--- src/rtl/regfile_mp_sb_pkg.sv ---
// ---------------------------------------------------------------------------
// regfile_mp_sb_pkg
//   Shared constants for the parametrised integer register file. Decode and
//   writeback share these so that the data width and the hardwired-zero
//   register number live in one place.
//   Contents:
//     XLEN_DEF  default data width of each register
//     REG_ZERO  architectural register number of the hardwired zero register
//     NRD_MAX   largest supported number of read ports
// ---------------------------------------------------------------------------
package regfile_mp_sb_pkg;

  localparam int         XLEN_DEF = 32;
  localparam logic [4:0] REG_ZERO = 5'd0;
  localparam int         NRD_MAX  = 4;

endpackage : regfile_mp_sb_pkg

--- src/rtl/regfile_scoreboard.sv ---
// ---------------------------------------------------------------------------
// regfile_scoreboard
//   Per-register pending-write bits. Issue reserves a destination, writeback
//   releases it. Bit 0 is constant zero and has no flop.
//   Ports:
//     clk       rising-edge clock
//     rst_n     asynchronous active-low reset, clears every bit
//     wr_en     writeback strobe (release)
//     wr_addr   register being released
//     rsv_en    issue-stage reservation strobe
//     rsv_addr  register being reserved
//     sb        current pending bit of every register
//     any_busy  registered OR of all pending bits
// ---------------------------------------------------------------------------
module regfile_scoreboard
  import regfile_mp_sb_pkg::*;
#(
  parameter int NREGS = 32,
  parameter int AW    = 5
) (
  input  logic             clk,
  input  logic             rst_n,
  input  logic             wr_en,
  input  logic [AW-1:0]    wr_addr,
  input  logic             rsv_en,
  input  logic [AW-1:0]    rsv_addr,
  output logic [NREGS-1:0] sb,
  output logic             any_busy
);

  logic [NREGS-1:0] sb_next;

  assign sb[0]      = 1'b0;
  assign sb_next[0] = 1'b0;

  for (genvar i = 1; i < NREGS; i++) begin : g_bit
    logic set_bit;
    logic clr_bit;
    logic q;

    assign set_bit = rsv_en && (rsv_addr == AW'(i));
    assign clr_bit = wr_en  && (wr_addr  == AW'(i));

    // A reservation and a release hitting the same register on one edge
    // leave the bit set: the reservation belongs to a newer producer than
    // the value being written back.
    assign sb_next[i] = set_bit | (q & ~clr_bit);

    // Pending bit flop for register i.
    always_ff @(posedge clk or negedge rst_n) begin
      if (!rst_n) begin
        q <= 1'b0;
      end else begin
        q <= sb_next[i];
      end
    end

    assign sb[i] = q;
  end

  // any_busy is registered from the next-state vector so it changes on the
  // same edge as the scoreboard bits themselves, not one cycle later.
  always_ff @(posedge clk or negedge rst_n) begin
    if (!rst_n) begin
      any_busy <= 1'b0;
    end else begin
      any_busy <= |sb_next[NREGS-1:1];
    end
  end

endmodule : regfile_scoreboard

--- src/rtl/regfile_mp_sb.sv ---
// ---------------------------------------------------------------------------
// regfile_mp_sb
//   Parametrised integer register file with NRD combinational read ports,
//   one write port, optional write-to-read bypass and a pending-write
//   scoreboard for RAW hazard detection at decode. Register 0 reads as zero
//   and is never busy.
//   Ports:
//     clk       rising-edge clock
//     rst_n     asynchronous active-low reset
//     rd_addr   read addresses, port k at [k*AW +: AW]
//     rd_data   read data, port k at [k*XLEN +: XLEN]
//     rd_busy   port k's register has a pending write
//     wr_en     writeback write strobe
//     wr_addr   writeback destination
//     wr_data   writeback value
//     rsv_en    issue-stage reservation strobe
//     rsv_addr  destination being reserved
//     any_busy  OR of all scoreboard bits (pipeline drain indicator)
// ---------------------------------------------------------------------------
module regfile_mp_sb
  import regfile_mp_sb_pkg::*;
#(
  parameter int XLEN   = XLEN_DEF,
  parameter int NREGS  = 32,
  parameter int AW     = 5,
  parameter int NRD    = 2,
  parameter int BYPASS = 1
) (
  input  logic              clk,
  input  logic              rst_n,
  input  logic [NRD*AW-1:0] rd_addr,
  output logic [NRD*XLEN-1:0] rd_data,
  output logic [NRD-1:0]    rd_busy,
  input  logic              wr_en,
  input  logic [AW-1:0]     wr_addr,
  input  logic [XLEN-1:0]   wr_data,
  input  logic              rsv_en,
  input  logic [AW-1:0]     rsv_addr,
  output logic              any_busy
);

  // Reject inconsistent geometry at elaboration time.
  if ((NREGS < 2) || (AW != $clog2(NREGS)) || ((1 << AW) != NREGS)) begin : g_bad_geom
    $error("regfile_mp_sb: NREGS must be a power of two >= 2 and AW must equal clog2(NREGS)");
  end
  if ((NRD < 1) || (NRD > NRD_MAX)) begin : g_bad_nrd
    $error("regfile_mp_sb: NRD must be between 1 and 4");
  end

  localparam bit BYP = (BYPASS != 0);

  logic [XLEN-1:0]  mem [NREGS];
  logic [NREGS-1:0] sb;

  regfile_scoreboard #(
    .NREGS (NREGS),
    .AW    (AW)
  ) u_sb (
    .clk      (clk),
    .rst_n    (rst_n),
    .wr_en    (wr_en),
    .wr_addr  (wr_addr),
    .rsv_en   (rsv_en),
    .rsv_addr (rsv_addr),
    .sb       (sb),
    .any_busy (any_busy)
  );

  assign mem[0] = '0;

  for (genvar i = 1; i < NREGS; i++) begin : g_reg
    logic [XLEN-1:0] q;

    // Data flop for register i; writes to register 0 never match here.
    always_ff @(posedge clk or negedge rst_n) begin
      if (!rst_n) begin
        q <= '0;
      end else if (wr_en && (wr_addr == AW'(i))) begin
        q <= wr_data;
      end
    end

    assign mem[i] = q;
  end

  for (genvar k = 0; k < NRD; k++) begin : g_rd
    logic [AW-1:0] addr;
    logic          is_zero;
    logic          byp_hit;
    logic          rsv_hit;

    assign addr    = rd_addr[k*AW +: AW];
    assign is_zero = (addr == '0);
    // Bypass is suppressed while reset is held so a strobe driven during
    // reset cannot leak onto the read data.
    assign byp_hit = BYP && rst_n && wr_en && !is_zero && (wr_addr == addr);
    assign rsv_hit = rsv_en && (rsv_addr == addr);

    // A bypassed value is by definition released, unless a newer producer
    // is reserving the same register in this very cycle.
    always_comb begin
      rd_data[k*XLEN +: XLEN] = mem[addr];
      rd_busy[k]              = sb[addr];
      if (is_zero) begin
        rd_data[k*XLEN +: XLEN] = '0;
        rd_busy[k]              = 1'b0;
      end else if (byp_hit) begin
        rd_data[k*XLEN +: XLEN] = wr_data;
        rd_busy[k]              = rsv_hit;
      end
    end
  end

endmodule : regfile_mp_sb
--- config.mk ---
export PLATFORM = asap7
export DESIGN_NAME = regfile_mp_sb
export DESIGN_NICKNAME = d
export VERILOG_FILES = /design/src/rtl/regfile_mp_sb_pkg.sv /design/src/rtl/regfile_scoreboard.sv /design/src/rtl/regfile_mp_sb.sv
export SDC_FILE = /design/constraint.sdc
export NUM_CORES = 2
export LEC_CHECK = 0
export BUFFER_PORTS_ARGS = -buffer_cell BUFx2_ASAP7_75t_R
export CAP_MARGIN = 25
export CORE_MARGIN = 1
export CORE_UTILIZATION = 30
export CORNER = TC
export CTS_BUF_LIST = BUFx16f_ASAP7_75t_R
export CTS_CLUSTER_DIAMETER = 25
export DETAILED_ROUTE_END_ITERATION = 16
export GPL_ROUTABILITY_DRIVEN = 0
export PLACE_DENSITY = 0.47
export SKIP_CTS_REPAIR_TIMING = 1
export SLEW_MARGIN = 20
export SYNTH_ARGS = -nofsm -noshare
export SYNTH_HDL_FRONTEND = slang
export SYNTH_SLANG_ARGS = --single-unit
export TNS_END_PERCENT = 20
--- constraint.sdc ---
# times in ps, capacitances in fF
create_clock -name clk -period 310 [get_ports clk]
set_input_delay 46.5 -clock clk [delete_from_list [all_inputs] [get_ports clk]]
set_output_delay 46.5 -clock clk [all_outputs]
set_load 10 [all_outputs]
==> impl_metrics.yaml <==
outcome:
  status: "complete, but fails checks"
  violations: "negative setup slack"
timing:
  layout_min_cycle_time_ps: 447
  setup_viol_count_final: 66
  fin_skew_ps: 5.38
  setup_slack_ps: -137
  holdWs_ps: 12.7
  worst_pin_slew_ps: 265
  timing.final.crit_share: 1.44
  setup_tns_ps: -7543
  drv_slew: 0
  fmax_mhz: 2240
  rsz0062_at_grt: "yes"
  hold_viol: 0
  max_slew_margin: 0.173
logic_synthesis:
  synth-async-reset-ratio: 1.00
  yosysSeqAreaShare: 0.410
  syn_avg_cell_area_um2: 0.130
  ys_ff_latch: 1024
  synth_cells: 7278
  netlist.area_leader.share: 0.410
  synth_ff_type: "DFFASRHQNx1"
  ys_types: 40
  yosysWarnings: 1
  netlist_top_cells_area: "DFFASRHQNx1 41%, AO21x1 14%, NOR2x1 9.3%, OA211x2 6.8%, NAND2x1 5.4%"
  syn-cell-area_um2: 947
  synth_top_cell_by_area: "DFFASRHQNx1"
critical_path:
  endpoint_kind: "primary output"
  crit_type: "reg2out"
  worstPathArrival_ps: 401
  crit_fanout: 2
  worst_setup_path_start_kind: "register"
  rr_worst_depth: 5
  worst_ep_required_time_ps: 264
clock_network:
  cts_tree: "built"
  clockBufferDepth: 3
  clk_latency_ps: 97
  cts.sinks: 1024
  clk_pin_slew_worst_paths_ps: 16
  cts_root_buf: "BUFx16f"
  cts.htree.levels: 3
  cts_made_buffers: 68
power:
  p_per_area_nw_per_um2: 12600
  ir_drop_v: 0.00595
  p_leak_nw: 859
routing:
  wirelength_um: 37800
  firstDrtPassIters: 6
  antenna_left: 0
  wl_per_cell_um: 3.82
  routed_via_density: 8.39
  drc: 0
  routed-via-count: 83108
  drt-initial-drc-count: 2122
final_layout:
  layout-drive-gt1-share: 0.317
  nets: 9279
  n_fill_cell: 15228
  ff_latch_area_um2: 388
  final_cell_area_um2: 1150
  area_growth_syn_to_layout_pct: 21.3
  multiInputGateArea_um2: 484
  diodes: 0
floorplan:
  die_h_um: 58.2
  rows: 207
  num_io_pins: 123
  die_area_um2: 3390
  initial_utilization: 0.302
  die_w_um: 58.2
  core_um2: 3140
global_routing:
  m4_usage: 0.0319
  grt.busiest_layer: "M2"
  grt_max_degree: 94
  m2_usage: 0.300
  grt_overflow: 0
  use_m3: 0.272
  grt_pass1_wl_um: 50700
  grt_pass1_vias: 68309
  track_usage: 0.128
placement:
  dpl_cell_area_um2: 1110
  dp_hpwl_um: 26900
  portBuffers: 122
hold_path:
  holdPathStages: 3
  hold_path_class: "in2reg"
job:
  drv_cap: 0
-- worst max-delay path, stage by stage (launching register included) --
cell and delay, ps:
DFFASRHQNx1 67, NAND2x1 12, OA211x2 37, OA33x2 39
AO21x2 30, OA211x2 39, AO21x2 38, BUFx6f 32
-- stage by stage --
stage          setup WS (ps)  utilization  power (mW)  std cells
5_1_grt                 -151        0.366        14.9       9901
4_1_cts                 -171        0.362        14.4       9842
3_5_place_dp            -129        0.354        11.1       9717
6_report                -137        0.366        14.5       9901
2_1_floorplan          -24.8            -        9.47       8301
3_3_place_gp            -130        0.354        11.1       9717
-- placed cells by master, fill, tap and decap left out, types with 12 or more instances in the layout --
cell type	Yosys	layout
OR2x2	19	19
OA21x2	104	104
OA211x2	549	549
AOI211x1	12	12
BUFx2	690	97
AOI22x1	138	138
NAND2x1	589	587
BUFx10	0	12
OR4x1	59	59
OR3x1	175	175
TIEHIx1	1	1024
INVx1	482	489
OAI22x1	30	30
NOR2x1	1002	1001
INVx2	3	24
BUFx6f	2	366
XOR2x2	13	13
DFFASRHQNx1	1024	1024
AO21x1	1488	1479
AO22x2	0	61
AOI21x1	39	39
AO33x2	32	32
OR5x1	15	15
AND2x2	411	409
AO221x1	83	83
BUFx3	46	1092
BUFx16f	0	73
AND3x1	159	159
-- worst paths after layout --
kind | start | endpoint | slack [ps]
max in group asynchronous | rst_n | g_reg[26].q[23] | 60
min in group asynchronous | rst_n | g_reg[21].q[13] | 22
setup reg to reg | u_sb.g_bit[26].q | u_sb.any_busy | 64
setup / recovery | g_reg[31].q[23] | rd_data[23] | -137
hold / removal | wr_data[0] | g_reg[2].q[0] | 13
hold reg to reg | u_sb.g_bit[16].q | u_sb.g_bit[16].q | 62
-- cell families after synthesis --
group / Yosys count / share of synthesized area
DFF: 1024 / 0.410
other: 1 / 0.0000462
AOI/OAI and AO/OA: 2556 / 0.278
xor gates and xnor gates: 18 / 0.00305
and+or+nand+nor: 2452 / 0.229
buffers and inverters: 1227 / 0.0806
-- registers in the layout, indices dropped and copies added, names as in the netlist --
register / count
u_sb.any_busy: 1
u_sb.g_bit.q: 31
g.q: 992
-- layer usage --
metal	vias up	routed length [um]
M1	27716	-
M2	48867	14100
M3	6037	19000
M4	477	3950
M5	7	754
M6	4	4
M7	-	10
-- Yosys cell counts (12+ instances only) --
| library cell | number |
|---|---|
| OAI22x1 | 30 |
| OR4x1 | 59 |
| AOI21x1 | 39 |
| INVx1 | 482 |
| BUFx2 | 690 |
| AO22x1 | 61 |
| NAND2x1 | 589 |
| DFFASRHQNx1 | 1024 |
| BUFx3 | 46 |
| OR5x1 | 15 |
| OA21x2 | 104 |
| AO21x1 | 1488 |
| AND3x1 | 159 |
| AOI22x1 | 138 |
| OR2x2 | 19 |
| AO221x1 | 83 |
| XOR2x2 | 13 |
| OR3x1 | 175 |
| AO33x2 | 32 |
| AOI211x1 | 12 |
| NOR2x1 | 1002 |
| AND2x2 | 411 |
| OA211x2 | 549 |
-- power by group --
| group | total (mW) | switching [mW] | internal, mW |
|---|---|---|---|
| Sequential | 5.65 | 0.838 | 4.81 |
| Clock | 3.26 | 1.63 | 1.64 |
| Combinational | 5.57 | 2.47 | 3.10 |
-- area by class of cell --
type | count | area share
Multi-Input combinational cell | 5026 | 0.421
Sequential cell | 1024 | 0.338
Timing Repair Buffer | 1593 | 0.143
Tie cell | 1024 | 0.0390
Clock buffer | 71 | 0.0198
Inverter | 485 | 0.0188
Tap cell | 623 | 0.0158
Clock inverter | 54 | 0.00407
Timing Repair inverter | 1 | 0.0000761
Power figures use the tool's default switching activity.
